### src/rtl/sym_vn_rank_dbuf.sv
// Double-buffered symmetric VN rank LUT.
// VNU_NUM read ports see the active bank with one cycle of latency while a
// valid/ready stream reload engine fills the shadow bank; a swap request
// exchanges the two banks atomically once the shadow bank is full.
//
// Reload handshake: a beat transfers on every rising edge where
// load_valid && load_ready. load_ready is high exactly while the engine is
// in LOAD and never depends on load_valid; load_data must be stable while
// load_valid is high. Beats presented while load_ready is low are ignored.
module sym_vn_rank_dbuf #(
    parameter int VNU_NUM   = 2,
    parameter int QUAN_SIZE = 3,
    parameter int ADDR_W    = 5
) (
    input  logic                         write_clk,
    input  logic                         rst,
    input  logic [VNU_NUM*ADDR_W-1:0]    page_addr,
    input  logic                         rd_en,
    output logic [VNU_NUM*QUAN_SIZE-1:0] lut_data,
    input  logic                         load_start,
    input  logic [QUAN_SIZE-1:0]         load_data,
    input  logic                         load_valid,
    output logic                         load_ready,
    output logic                         load_done,
    input  logic                         swap_req,
    output logic                         active_bank,
    output logic                         swap_err,
    output logic [1:0]                   dbg_state
);

    localparam int DEPTH = 2 ** ADDR_W;

    localparam logic [1:0] ST_IDLE = 2'd0;
    localparam logic [1:0] ST_LOAD = 2'd1;
    localparam logic [1:0] ST_FULL = 2'd2;

    logic [1:0]                   state_q, state_d;
    logic [ADDR_W-1:0]            wr_cnt_q, wr_cnt_d;
    logic                         active_q, active_d;
    logic                         swap_err_q, swap_err_d;
    logic                         load_done_q, load_done_d;
    logic [VNU_NUM*QUAN_SIZE-1:0] lut_data_q, lut_data_d;

    logic                         wr_en;
    logic [ADDR_W-1:0]            wr_addr;

    logic [QUAN_SIZE-1:0]         bank0_q [DEPTH];
    logic [QUAN_SIZE-1:0]         bank1_q [DEPTH];

    // Reload FSM: write-pointer sequencing, bank swap and sticky swap error.
    always_comb begin
        state_d     = state_q;
        wr_cnt_d    = wr_cnt_q;
        active_d    = active_q;
        swap_err_d  = swap_err_q;
        load_done_d = 1'b0;
        wr_en       = 1'b0;
        wr_addr     = wr_cnt_q;
        case (state_q)
            ST_IDLE: begin
                if (load_start) begin
                    state_d    = ST_LOAD;
                    wr_cnt_d   = '0;
                    swap_err_d = 1'b0;
                end
                // Shadow bank is not known to be full: refuse the swap.
                if (swap_req) begin
                    swap_err_d = 1'b1;
                end
            end
            ST_LOAD: begin
                // A restart rewinds the pointer so a beat in the same cycle lands at 0.
                if (load_start) begin
                    wr_addr    = '0;
                    wr_cnt_d   = '0;
                    swap_err_d = 1'b0;
                end
                if (load_valid) begin
                    wr_en    = 1'b1;
                    wr_cnt_d = wr_addr + 1'b1;
                    if (wr_addr == {ADDR_W{1'b1}}) begin
                        state_d     = ST_FULL;
                        load_done_d = 1'b1;
                    end
                end
                if (swap_req) begin
                    swap_err_d = 1'b1;
                end
            end
            ST_FULL: begin
                // Swap has priority over a simultaneous restart request.
                if (swap_req) begin
                    active_d = ~active_q;
                    state_d  = ST_IDLE;
                end else if (load_start) begin
                    state_d    = ST_LOAD;
                    wr_cnt_d   = '0;
                    swap_err_d = 1'b0;
                end
            end
            default: begin
                state_d = ST_IDLE;
            end
        endcase
    end

    // Read path: every port looks up the currently active bank.
    always_comb begin
        lut_data_d = lut_data_q;
        if (rd_en) begin
            for (int k = 0; k < VNU_NUM; k++) begin
                if (active_q) begin
                    lut_data_d[k*QUAN_SIZE +: QUAN_SIZE] = bank1_q[page_addr[k*ADDR_W +: ADDR_W]];
                end else begin
                    lut_data_d[k*QUAN_SIZE +: QUAN_SIZE] = bank0_q[page_addr[k*ADDR_W +: ADDR_W]];
                end
            end
        end
    end

    // Control and read-data registers with asynchronous reset.
    always_ff @(posedge write_clk or posedge rst) begin
        if (rst) begin
            state_q     <= ST_IDLE;
            wr_cnt_q    <= '0;
            active_q    <= 1'b0;
            swap_err_q  <= 1'b0;
            load_done_q <= 1'b0;
            lut_data_q  <= '0;
        end else begin
            state_q     <= state_d;
            wr_cnt_q    <= wr_cnt_d;
            active_q    <= active_d;
            swap_err_q  <= swap_err_d;
            load_done_q <= load_done_d;
            lut_data_q  <= lut_data_d;
        end
    end

    // Shadow-bank write port; storage is deliberately left unreset.
    always_ff @(posedge write_clk) begin
        if (wr_en) begin
            if (active_q) begin
                bank0_q[wr_addr] <= load_data;
            end else begin
                bank1_q[wr_addr] <= load_data;
            end
        end
    end

    assign lut_data    = lut_data_q;
    assign load_ready  = (state_q == ST_LOAD);
    assign load_done   = load_done_q;
    assign active_bank = active_q;
    assign swap_err    = swap_err_q;
    assign dbg_state   = state_q;

endmodule
### config.mk
export PLATFORM = asap7
export DESIGN_NAME = sym_vn_rank_dbuf
export DESIGN_NICKNAME = d
export VERILOG_FILES = /design/src/rtl/sym_vn_rank_dbuf.sv
export SDC_FILE = /design/constraint.sdc
export NUM_CORES = 1
export LEC_CHECK = 0
export BUFFER_PORTS_ARGS = -buffer_cell BUFx2_ASAP7_75t_R
export CELL_PAD_IN_SITES_DETAIL_PLACEMENT = 0
export CELL_PAD_IN_SITES_GLOBAL_PLACEMENT = 1
export CORE_ASPECT_RATIO = 0.75
export CORE_MARGIN = 1
export CORE_UTILIZATION = 30
export CORNER = BC
export DETAILED_ROUTE_END_ITERATION = 8
export GPL_ROUTABILITY_DRIVEN = 0
export GPL_TIMING_DRIVEN = 0
export HOLD_SLACK_MARGIN = 5.0
export PLACE_DENSITY = 0.66
export SETUP_SLACK_MARGIN = 20.0
export SYNTH_ARGS = -nofsm -noshare
export SYNTH_HDL_FRONTEND = slang
export SYNTH_SLANG_ARGS = --single-unit
### constraint.sdc
# times in ps, capacitances in fF
create_clock -name write_clk -period 370 [get_ports write_clk]
set_clock_uncertainty 10 [all_clocks]
set_input_delay 55.5 -clock write_clk [delete_from_list [all_inputs] [get_ports write_clk]]
set_output_delay 55.5 -clock write_clk [all_outputs]
set_load 2 [all_outputs]
### asap7_excerpts/config.mk
# From asap7/config.mk (excerpt)
# The design's config.mk overrides what is set with ?=.
export DONT_USE_CELLS          = *x1p*_ASAP7* *xp*_ASAP7*
export DONT_USE_CELLS          += SDF* ICG*
export PLACE_DENSITY ?= 0.60
export MIN_ROUTING_LAYER       ?= M2
export MIN_CLK_ROUTING_LAYER   ?= M4
export MAX_ROUTING_LAYER       ?= M7
### asap7_excerpts/tech.lef
# From asap7/lef/asap7_tech_1x_201209.lef (excerpt)
LAYER M1
  TYPE ROUTING ;
  DIRECTION VERTICAL ;
  PITCH 0.036 ;
  WIDTH 0.018 ;
END M1
LAYER M2
  TYPE ROUTING ;
  DIRECTION HORIZONTAL ;
  WIDTH 0.018 ;
  PITCH 0.045 0.036 ;
END M2
LAYER M3
  TYPE ROUTING ;
  DIRECTION VERTICAL ;
  PITCH 0.036 ;
  WIDTH 0.018 ;
END M3
LAYER M4
  TYPE ROUTING ;
  DIRECTION HORIZONTAL ;
  PITCH 0.048 ;
  WIDTH 0.024 ;
END M4
LAYER M5
  TYPE ROUTING ;
  DIRECTION VERTICAL ;
  PITCH 0.048 ;
  WIDTH 0.024 ;
END M5
LAYER M6
  TYPE ROUTING ;
  DIRECTION HORIZONTAL ;
  PITCH 0.064 ;
  WIDTH 0.032 ;
END M6
LAYER M7
  TYPE ROUTING ;
  DIRECTION VERTICAL ;
  PITCH 0.064 ;
  WIDTH 0.032 ;
  TYPE ROUTING ;
  DIRECTION VERTICAL ;
END M7
# From asap7/lef/asap7sc7p5t_28_R_1x_220121a.lef (excerpt)
SITE asap7sc7p5t
  CLASS CORE ;
  SIZE 0.054 BY 0.270 ;
END asap7sc7p5t
### asap7_excerpts/setRC.tcl
# From asap7/setRC.tcl (excerpt)
# kohm/um and fF/um, for estimates until the routed wires are extracted.
set_layer_rc -layer M2 -resistance 4.62311E-02 -capacitance 1.84542E-01
set_layer_rc -layer M3 -resistance 3.63251E-02 -capacitance 1.53955E-01
set_layer_rc -layer M4 -resistance 2.03083E-02 -capacitance 1.89434E-01
set_layer_rc -layer M5 -resistance 1.93005E-02 -capacitance 1.71593E-01
set_layer_rc -layer M6 -resistance 1.18619E-02 -capacitance 1.76146E-01
set_layer_rc -layer M7 -resistance 1.25311E-02 -capacitance 1.47030E-01
set_wire_rc -signal -resistance 3.23151E-02 -capacitance 1.73323E-01
set_wire_rc -clock -resistance 5.13971E-02 -capacitance 1.44549E-01
### asap7_excerpts/cells.lib
/* Parts of the Liberty data used for synthesis and timing (excerpt, values as in the source). It
   holds, for a selection of cell families, the type with the most total area after synthesis of the
   first run. Some cells of the worst setup path after layout of the first run are included. Some of
   that path's arcs have their delay table, with only the index points near the path's slews and
   loads. Where several tables fit an arc's edges, the slowest sets its delay; tables that set no
   delay on this path are left out. Units and nominal conditions, the same in each file, are given
   once. Other cells, attributes and tables are omitted. */
/* asap7/lib/NLDM/asap7sc7p5t_AO_RVT_FF_nldm_211120.lib.gz */
library (asap7sc7p5t_AO_RVT_FF_nldm_211120) {
  delay_model : table_lookup;
  capacitive_load_unit (1,ff);
  leakage_power_unit : "1pW";
  time_unit : "1ps";
  voltage_unit : "1V";
  nom_temperature : 0;
  nom_voltage : 0.77;
  operating_conditions (PVT_0P77V_0C) {
    process : 1;
    temperature : 0;
    voltage : 0.77;
  }
  cell (AO21x1_ASAP7_75t_R) {
    area : 0.08748;
    leakage_power () {
      value : 82.0151;
    }
    pin (Y) {
      direction : output;
      function : "(A1 * A2) + (B)";
    }
    pin (A1) {
      direction : input;
      capacitance : 0.620008;
    }
    pin (A2) {
      direction : input;
      capacitance : 0.634173;
    }
    pin (B) {
      direction : input;
      capacitance : 0.634463;
    }
  }
}
/* asap7/lib/NLDM/asap7sc7p5t_INVBUF_RVT_FF_nldm_220122.lib.gz */
library (asap7sc7p5t_INVBUF_RVT_FF_nldm_211120) {
  lu_table_template (delay_template_7x7_x1) {
    variable_1 : input_net_transition;
    variable_2 : total_output_net_capacitance;
  }
  cell (BUFx3_ASAP7_75t_R) {
    area : 0.08748;
    pin (Y) {
      direction : output;
      function : "A";
      timing () {
        related_pin : "A";
        timing_sense : positive_unate;
        timing_type : combinational;
        cell_rise (delay_template_7x7_x1) {
          index_1 ("5, 10, 20, 40, 80");
          index_2 ("5.76, 11.52, 23.04");
          values ( \
            "16.1685, 21.4832, 31.7658", \
            "17.6644, 22.9715, 33.2555", \
            "20.3944, 25.6585, 35.9459", \
            "24.0605, 29.4169, 39.6587", \
            "28.8689, 34.2457, 44.549" \
          );
        }
      }
    }
    pin (A) {
      direction : input;
      capacitance : 0.693513;
    }
  }
  cell (INVx3_ASAP7_75t_R) {
    area : 0.0729;
    pin (Y) {
      direction : output;
      function : "!A";
      timing () {
        related_pin : "A";
        timing_sense : negative_unate;
        timing_type : combinational;
        cell_rise (delay_template_7x7_x1) {
          index_1 ("10, 20");
          index_2 ("2.88, 5.76");
          values ( \
            "7.24391, 9.95335", \
            "9.47072, 13.0249" \
          );
        }
      }
    }
    pin (A) {
      direction : input;
      capacitance : 1.95945;
    }
  }
}
/* asap7/lib/NLDM/asap7sc7p5t_OA_RVT_FF_nldm_211120.lib.gz */
library (asap7sc7p5t_OA_RVT_FF_nldm_211120) {
  lu_table_template (delay_template_7x7_x1) {
    variable_1 : input_net_transition;
    variable_2 : total_output_net_capacitance;
  }
  cell (OA211x2_ASAP7_75t_R) {
    area : 0.11664;
    leakage_power () {
      value : 109.87;
    }
    pin (Y) {
      direction : output;
      function : "(A1 * B * C) + (A2 * B * C)";
    }
    pin (A1) {
      direction : input;
      capacitance : 0.541166;
    }
    pin (A2) {
      direction : input;
      capacitance : 0.570419;
    }
    pin (B) {
      direction : input;
      capacitance : 0.437017;
    }
    pin (C) {
      direction : input;
      capacitance : 0.447261;
    }
  }
  cell (OA21x2_ASAP7_75t_R) {
    area : 0.10206;
    pin (Y) {
      direction : output;
      function : "(A1 * B) + (A2 * B)";
      timing () {
        related_pin : "B";
        timing_sense : positive_unate;
        timing_type : combinational;
        when : "(A1 * !A2)";
        cell_rise (delay_template_7x7_x1) {
          index_1 ("10, 20");
          index_2 ("1.44, 2.88");
          values ( \
            "17.1387, 19.688", \
            "18.9316, 21.4773" \
          );
        }
      }
    }
    pin (A1) {
      direction : input;
      capacitance : 0.618357;
    }
    pin (A2) {
      direction : input;
      capacitance : 0.64849;
    }
    pin (B) {
      direction : input;
      capacitance : 0.636321;
    }
  }
}
/* asap7/lib/NLDM/asap7sc7p5t_SIMPLE_RVT_FF_nldm_211120.lib.gz */
library (asap7sc7p5t_SIMPLE_RVT_FF_nldm_250407) {
  lu_table_template (delay_template_7x7) {
    variable_1 : input_net_transition;
    variable_2 : total_output_net_capacitance;
  }
  cell (AND4x1_ASAP7_75t_R) {
    area : 0.10206;
    pin (Y) {
      direction : output;
      function : "(A * B * C * D)";
      timing () {
        related_pin : "D";
        timing_sense : positive_unate;
        timing_type : combinational;
        cell_rise (delay_template_7x7) {
          index_1 ("10, 20");
          index_2 ("2.88, 5.76, 11.52");
          values ( \
            "29.858, 38.2563, 53.791", \
            "30.894, 39.2961, 54.8279" \
          );
        }
      }
    }
    pin (A) {
      direction : input;
      capacitance : 0.65759;
    }
    pin (B) {
      direction : input;
      capacitance : 0.613859;
    }
    pin (C) {
      direction : input;
      capacitance : 0.612111;
    }
    pin (D) {
      direction : input;
      capacitance : 0.630056;
    }
  }
  cell (NAND2x1_ASAP7_75t_R) {
    area : 0.08748;
    cell_leakage_power : 73.0228;
    leakage_power () {
      value : 73.0228;
    }
    pin (Y) {
      direction : output;
      function : "(!A) + (!B)";
      timing () {
        related_pin : "B";
        timing_sense : negative_unate;
        timing_type : combinational;
        cell_fall (delay_template_7x7) {
          index_1 ("20, 40");
          index_2 ("5.76, 11.52");
          values ( \
            "19.9753, 31.6101", \
            "25.3686, 37.7962" \
          );
        }
      }
    }
    pin (A) {
      direction : input;
      capacitance : 1.07898;
    }
    pin (B) {
      direction : input;
      capacitance : 1.08055;
    }
  }
  cell (NOR2x1_ASAP7_75t_R) {
    area : 0.08748;
    cell_leakage_power : 45.8729;
    leakage_power () {
      value : 45.8729;
    }
    pin (Y) {
      direction : output;
      function : "(!A * !B)";
    }
    pin (A) {
      direction : input;
      capacitance : 1.08944;
    }
    pin (B) {
      direction : input;
      capacitance : 1.10419;
    }
  }
  cell (OR3x1_ASAP7_75t_R) {
    area : 0.08748;
    pin (Y) {
      direction : output;
      function : "(A) + (B) + (C)";
      timing () {
        related_pin : "A";
        timing_sense : positive_unate;
        timing_type : combinational;
        cell_rise (delay_template_7x7) {
          index_1 ("10, 20, 40");
          index_2 ("0.72, 1.44, 2.88");
          values ( \
            "11.3922, 13.4754, 17.3826", \
            "13.3136, 15.4268, 19.3875", \
            "15.6893, 17.8332, 21.7898" \
          );
        }
      }
    }
    pin (A) {
      direction : input;
      capacitance : 0.653695;
    }
    pin (B) {
      direction : input;
      capacitance : 0.613187;
    }
    pin (C) {
      direction : input;
      capacitance : 0.646268;
    }
  }
}
/* asap7/lib/NLDM/asap7sc7p5t_SEQ_RVT_FF_nldm_220123.lib */
library (asap7sc7p5t_SEQ_RVT_FF_nldm_220123) {
  lu_table_template (delay_template_7x7) {
    variable_1 : input_net_transition;
    variable_2 : total_output_net_capacitance;
  }
  cell (DFFASRHQNx1_ASAP7_75t_R) {
    area : 0.37908;
    pin (QN) {
      direction : output;
      function : "IQN";
      timing () {
        related_pin : "CLK";
        timing_sense : non_unate;
        timing_type : rising_edge;
        cell_fall (delay_template_7x7) {
          index_1 ("5, 10, 20");
          index_2 ("0.72, 1.44");
          values ( \
            "36.5224, 40.4407", \
            "38.0546, 41.9779", \
            "40.8568, 44.7739" \
          );
        }
      }
    }
    pin (CLK) {
      direction : input;
      capacitance : 0.503152;
    }
    pin (D) {
      direction : input;
      capacitance : 0.623429;
    }
    pin (RESETN) {
      direction : input;
      capacitance : 0.802909;
    }
    pin (SETN) {
      direction : input;
      capacitance : 1.16446;
    }
    ff (IQN,IQNN) {
      clear : "!SETN";
      clocked_on : "CLK";
      next_state : "!D";
      preset : "!RESETN";
    }
  }
  cell (DFFHQNx1_ASAP7_75t_R) {
    area : 0.2916;
    leakage_power () {
      value : 150.698;
    }
    pin (QN) {
      direction : output;
      function : "IQN";
    }
    pin (CLK) {
      direction : input;
      capacitance : 0.52201;
    }
    pin (D) {
      direction : input;
      capacitance : 0.62135;
    }
    ff (IQN,IQNN) {
      clocked_on : "CLK";
      next_state : "!D";
    }
  }
}
# == Cells and area after synthesis of the first run, for the excerpt's cell types ==
# synth_cell_usage
cell,count,area_um2
DFFHQNx1,192,55.987
AO21x1,224,19.596
NAND2x1,207,18.108
OA211x2,140,16.330
NOR2x1,160,13.997
OA21x2,85,8.675
DFFASRHQNx1,16,6.065
BUFx3,20,1.750
OR3x1,15,1.312
AND4x1,10,1.021
INVx3,1,0.073
other types (26),430,37.048
total,1500,179.961

# == Cell delays on the worst setup path of the routed design of the first run ==
# Loads are pin plus wire capacitance. Wire resistance can move a delay away from a plain table lookup.
# layout_path_start
path_type,register to register
launch_clk_at_ps,64.6
# layout_path_arcs
cell,arc,edge_in_out,wire_delay_in_ps,input_transition_ps,output_load_fF,cell_delay_ps
DFFASRHQNx1,CLK to QN,rise to fall,0.0,14.0,0.85,39.9
BUFx3,A to Y,fall to fall,0.1,15.0,6.34,19.7
INVx3,A to Y,fall to rise,0.9,14.8,4.44,9.9
OR3x1,A to Y,rise to rise,0.2,13.1,0.79,12.2
BUFx3,A to Y,rise to rise,0.1,7.9,7.34,18.0
AND4x1,D to Y,rise to rise,1.1,18.9,10.04,48.3
BUFx3,A to Y,rise to rise,3.6,70.2,12.57,33.2
NAND2x1,B to Y,rise to fall,0.6,30.6,6.83,24.6
NAND2x1,B to Y,fall to rise,0.2,42.3,0.77,13.8
OA21x2,B to Y,rise to rise,0.1,15.1,0.74,16.8
# layout_path_end
arrival_time_ps,307.9
required_time_ps,414.7
path_slack_ps,106.8

==> impl_metrics.tcl, run 1 <==
set metrics [dict create \
    place_area_um2 188 \
    seqCellArea_um2 62.1 \
    netlist_instances 1500 \
    cellPowerDensity_mw_per_mm2 10900 \
    seq_area_frac_synth 0.345 \
    vias 15040 \
    drv_cap 0 \
    htreeDepth 1 \
    cts_hold_buffers 1 \
    grt_pass1_wl_mm 8.30 \
    dieArea_um2 703 \
    use_m2 0.262 \
    hold_violations 0 \
    die_h_um 23.2 \
    post-route-cell-area_um2 193 \
    final_antenna_net_count 0 \
    fill_cells 2893 \
    nNetsFinal 1571 \
    relSlewSlack 0.660 \
    arrival_ps 308 \
    postCtsSetupRepairBufs 0 \
    pre_cts_ws_ps 77.3 \
    rsz0062_at_grt "false" \
    grt_pass1_vias 12408 \
    end_kind "register" \
    n_antenna_cell 0 \
    rr_startpoint "dbg_state[1]" \
    synthFlopType "DFFHQNx1" \
    critical-path-top-delay-family "simple AND/OR/NAND/NOR gates" \
    status "finished clean" \
    drcViolationCount 0 \
    dr.first_iter.drc_count 319 \
    cts_sinks 208 \
    synth_cell_types 37 \
    critPathBufInv 4 \
    grt.m3_usage 0.177 \
    cp_cell_sequence "BUFx3 -> INVx3 -> OR3x1 -> BUFx3 -> AND4x1 -> BUFx3 -> NAND2x1 -> NAND2x1 -> OA21x2" \
    post-route-period-util 0.711 \
    grt_usage 0.100 \
    critPathSlowestCell "AND4x1" \
    synth.area.top_cells "DFFHQNx1, AO21x1, NAND2x1, OA211x2, NOR2x1" \
    num_rows 78 \
    totalWireLength_mm 6.06 \
    crit_path_start "dbg_state[1]" \
    worstMarginPinSlew_ps 109 \
    portBuffers 20 \
    synth.cell_area_um2 180 \
    holdWs_ps 8.09 \
    cts_made_buffers 13 \
    clk_latency_ps 65 \
    synth_top_area_cell "DFFHQNx1" \
    use_m4 0.0372 \
    p_leak_nw 122 \
    overflow 0 \
    dr_wl_m3_mm 2.51 \
    multiInputGateArea_um2 102 \
    synth_warnings 1 \
    hpwl_mm 4.60 \
    worstHoldPathType "in2reg" \
    worstPathRequired_ps 415 \
    slew_viol_final 0 \
    synth.top_cell.area_share 0.311 \
    area_growth_pct 7.13 \
    worstPathMaxFanout 10 \
    busiest_layer "M2" \
    utilization 0.324 \
    initial_core_util 0.303 \
    clk_path_buf_depth 3 \
    wl_m2_mm 2.59 \
    core_um2 595 \
    drive_gt1_frac 0.303 \
    wl_m4_um 812 \
    critPathKind "reg2reg" \
    first_pass_iters 4 \
    ys_ff_latch 208 \
    peakVddDrop_v 0.00388 \
    grt_max_degree 24 \
    layout_setup_ws_ps 107 \
    setup_viol 0 \
    hp-start "swap_req" \
    wl_per_cell_um 3.46 \
    clk_pin_slew_worst_paths_ps 14 \
    period_needed_ps 263 \
    critPathMostFrequentCell "BUFx3" \
    setup_tns_ps 0 \
    final_cell_mix "AO21x1, NAND2x1, DFFHQNx1" \
    clk_root_buffer_cell "BUFx8" \
    slowest_delay_ps 48 \
    vias_per_cell 8.57 \
    final_common_cell "AO21x1" \
    cts-resized-gates 0 \
    startpoint_type "register" \
    async_reset_ff_frac 0.0769 \
    chipWidth_um 30.3 \
    fmax_mhz 3800 \
    syn_area_per_cell_um2 0.120 \
    cts_tree "built" \
    ioPinCount 31 \
]
## through the flow
step | instances | power (mW)
global route | 1754 | 2.14
detailed placement | 1731 | 1.45
global placement | 1731 | 1.45
finish | 1754 | 2.10
floorplan | 1515 | 1.36
CTS | 1753 | 2.09
## power breakdown
part | total, mW | internal (mW) | switching (mW)
logic | 0.444 | 0.210 | 0.234
registers | 0.986 | 0.933 | 0.0525
clock network | 0.666 | 0.355 | 0.311
total | 2.10 | 1.50 | 0.598
## layer usage
metal / vias up / part of all wire
M1: 5234 / -
M6: 2 / 0.0012
M5: 8 / 0.023
M7: - / 0
M3: 1277 / 0.41
M4: 117 / 0.13
M2: 8402 / 0.43
## cell type report
type,instances,share of cell area
timing repair buffer,22,0.00832
multi-input combinational,1037,0.529
buffer,120,0.0514
tap,196,0.0296
clock buffer,21,0.0252
tie,16,0.00363
inverter,134,0.0308
sequential,208,0.322
## Yosys cell counts (2+ instances only)
| cell type | n |
|---|---|
| AND2x4 | 8 |
| OA21x2 | 85 |
| DFFHQNx1 | 192 |
| AO31x2 | 5 |
| BUFx3 | 20 |
| AOI211x1 | 3 |
| AO21x1 | 224 |
| OR4x1 | 12 |
| AND2x2 | 38 |
| NAND2x1 | 207 |
| BUFx6f | 5 |
| XOR2x2 | 2 |
| OR3x1 | 15 |
| INVx1 | 130 |
| AND4x1 | 10 |
| AND3x1 | 60 |
| OA211x2 | 140 |
| BUFx2 | 87 |
| INVx2 | 3 |
| OAI21x1 | 3 |
| OR2x2 | 6 |
| AND5x1 | 3 |
| OA222x2 | 6 |
| OA221x2 | 7 |
| OA22x2 | 7 |
| AO221x1 | 28 |
| NOR2x1 | 160 |
| DFFASRHQNx1 | 16 |
| OR5x1 | 4 |
| BUFx4f | 7 |
## state kept, by name, summed over array words and instances, names as in the netlist
name and flops:
active_bank 1, bank0_q 96, bank1_q 96, dbg_state 2, load_done 1, lut_data 6
swap_err 1, wr_cnt_q 5
## worst reg2reg max path, stage by stage (launching register included)
cell and delay [ps]:
DFFASRHQNx1 40, BUFx3 20, INVx3 11, OR3x1 12, BUFx3 18, AND4x1 49, BUFx3 37, NAND2x1 25
NAND2x1 14, OA21x2 17
## path summary, 6_finish.rpt
check,end,slack [ps],cells past startpoint
max reg2reg,bank1_q[11][1],107,9
max in group asynchronous,lut_data[5],311,3
min in group asynchronous,dbg_state[1],17,3
min reg2reg,bank0_q[28][0],26,1
max,bank1_q[11][1],107,9
min,swap_err,8,3
## cells by family after synthesis
| group | count (synthesis) | share of synthesized area |
|---|---|---|
| AOI/OAI and AO/OA | 511 | 0.305 |
| xor gates and xnor gates | 3 | 0.00267 |
| buffers and inverters | 254 | 0.0880 |
| DFF | 208 | 0.345 |
| other | 1 | 0.000243 |
| and+or+nand+nor | 523 | 0.260 |
Power figures use the tool's default switching activity.
==> run 2: changes to the inputs <==
==> constraint.sdc (replaced) <==
# times in ps, capacitances in fF
create_clock -name write_clk -period 267 [get_ports write_clk]
set_clock_uncertainty 10 [all_clocks]
set_input_delay 40.05 -clock write_clk [delete_from_list [all_inputs] [get_ports write_clk]]
set_output_delay 40.05 -clock write_clk [all_outputs]
set_load 2 [all_outputs]
==> run 2 against run 1 <==
Against the previous run:
- critical path type unchanged
- wire length up 0.58%
- sequential cell count unchanged
- die area unchanged
- largest power group unchanged
- final cell count is 0.74% higher
- first-iteration DRC count rose by 21%
- global-route usage about the same
- sequential share of layout area shrank 0.27 points
- sequential power rose by 39%
- clock power is 39% higher
- count of clock-buffer cells in the layout stayed put
==> impl_metrics.tcl, run 2 (synthesis results as in run 1) <==
set metrics [dict create \
    grt_usage 0.100 \
    final_antenna_net_count 0 \
    grt_pass1_vias 12475 \
    area_growth_pct 8.04 \
    chipWidth_um 30.3 \
    grt_pass1_wl_mm 8.31 \
    instances_no_fill 1767 \
    initial_core_util 0.303 \
    vias 15096 \
    worstMarginPinSlew_ps 108 \
    worstPathRequired_ps 312 \
    cts_made_buffers 13 \
    core_um2 595 \
    relSlewSlack 0.663 \
    grt_max_degree 24 \
    final_common_cell "AO21x1" \
    end_kind "register" \
    n_antenna_cell 0 \
    startpoint_type "register" \
    critPathSlowestCell "AND4x2" \
    cts_sinks 208 \
    dieArea_um2 703 \
    drive_gt1_frac 0.314 \
    clk_root_buffer_cell "BUFx8" \
    rr_startpoint "dbg_state[1]" \
    p_sw_uw 831 \
    fmax_mhz 4050 \
    p_seq_frac 0.469 \
    pwr-share-clk 0.317 \
    num_rows 78 \
    drv_cap 0 \
    internal_power_mw 2.08 \
    final_cell_mix "AO21x1, NAND2x1, DFFHQNx1" \
    slowest_delay_ps 42 \
    p_comb_frac 0.214 \
    ioPinCount 31 \
    p_leak_nw 124 \
    hold_violations 0 \
    cp_cell_sequence "BUFx3 -> INVx3 -> OR3x1 -> BUFx3 -> AND4x2 -> BUFx4f -> NAND2x1 -> NAND2x1 -> OA21x2" \
    period_needed_ps 247 \
    wl_per_cell_um 3.45 \
    critPathKind "reg2reg" \
    dpl.cell_count 1731 \
    post-route-period-util 0.925 \
    setup_viol 0 \
    rsz0062_at_grt "true" \
    nNetsFinal 1584 \
    overflow 0 \
    dr.first_iter.drc_count 386 \
    slew_viol_final 0 \
    portBuffers 20 \
    place_area_um2 188 \
    p_sw_frac 0.285 \
    hpwl_mm 4.60 \
    hp-start "swap_req" \
    drcViolationCount 0 \
    first_pass_iters 7 \
    status "finished clean" \
    worstHoldPathType "in2reg" \
    peakVddDrop_v 0.00540 \
    arrival_ps 293 \
    worstPathMaxFanout 10 \
    post-route-cell-area_um2 194 \
    clk_pin_slew_worst_paths_ps 14 \
    cts_tree "built" \
    cellPowerDensity_mw_per_mm2 15000 \
    totalWireLength_mm 6.10 \
    clk_latency_ps 64 \
    vias_per_cell 8.54 \
    die_h_um 23.2 \
    htreeDepth 1 \
    clk_path_buf_depth 3 \
    crit_path_start "dbg_state[1]" \
    fill_cells 2901 \
]
## run 2: final cells by class
type | count | area [um2] | area share
multi-input cells | 1037 | 102 | 0.527
well taps | 196 | 5.72 | 0.0294
clock buffers | 21 | 4.86 | 0.0250
tie cells | 16 | 0.700 | 0.00360
flip-flops and latches | 208 | 62.1 | 0.319
inverters | 134 | 5.93 | 0.0305
plain buffers | 120 | 10.2 | 0.0523
repair buffers | 35 | 2.57 | 0.0132
## run 2: worst paths after layout
kind | endpoint | slack [ps] | cells after the start
setup / recovery | bank1_q[10][2] | 20 | 9
hold / removal | active_bank | 9 | 4
setup reg to reg | bank1_q[10][2] | 20 | 9
hold reg to reg | bank0_q[28][0] | 26 | 1
max in group asynchronous | lut_data[2] | 211 | 4
min in group asynchronous | dbg_state[1] | 13 | 4
## run 2: routing by layer
metal | vias to the layer above | GRT usage | share of wire | wire, um
M1 | 5260 | - | - | -
M2 | 8401 | 0.262 | 0.43 | 2600
M3 | 1303 | 0.178 | 0.42 | 2540
M4 | 117 | 0.0371 | 0.13 | 813
M5 | 15 | 0.0137 | 0.020 | 124
M6 | 0 | 0 | 0.0025 | 15
M7 | - | 0 | 0 | 0
## run 2: power groups by stage
stage,Sequential [mW],Clock [mW],Combinational (mW)
2_1_floorplan,1.39,0,0.496
3_3_place_gp,1.41,0,0.604
3_5_place_dp,1.40,0,0.604
4_1_cts,1.37,0.929,0.613
5_1_grt,1.37,0.960,0.643
6_report,1.37,0.923,0.623
## run 2: critical path, delay by kind of cell (launching register included)
family	cells	cell delay (ps)
buffers and inverters	4	76
AOI/OAI and AO/OA	1	17
DFF	1	40
and+or+nand+nor	4	85
## run 2: repair_timing
item,in CTS,in global routing
setup buffers,1,0
hold buffers,13,0
endpoints found under the hold margin,37,0
resized for setup,5,14
pin swaps,0,0
gates cloned,0,1
endpoints found under the setup margin,27,32
## run 2: stage by stage
step	setup slack (ps)	TNS (ps)	hold slack (ps)	power (mW)	utilization
6_report	19.9	0	9.08	2.91	0.327
5_1_grt	18.2	0	8.11	2.97	0.327
4_1_cts	20.6	0	6.44	2.91	0.326
3_5_place_dp	-10.2	-42.9	24.9	2.01	0.316
3_3_place_gp	-9.72	-49.3	25.2	2.01	0.316
2_1_floorplan	43.3	0	24.1	1.89	-
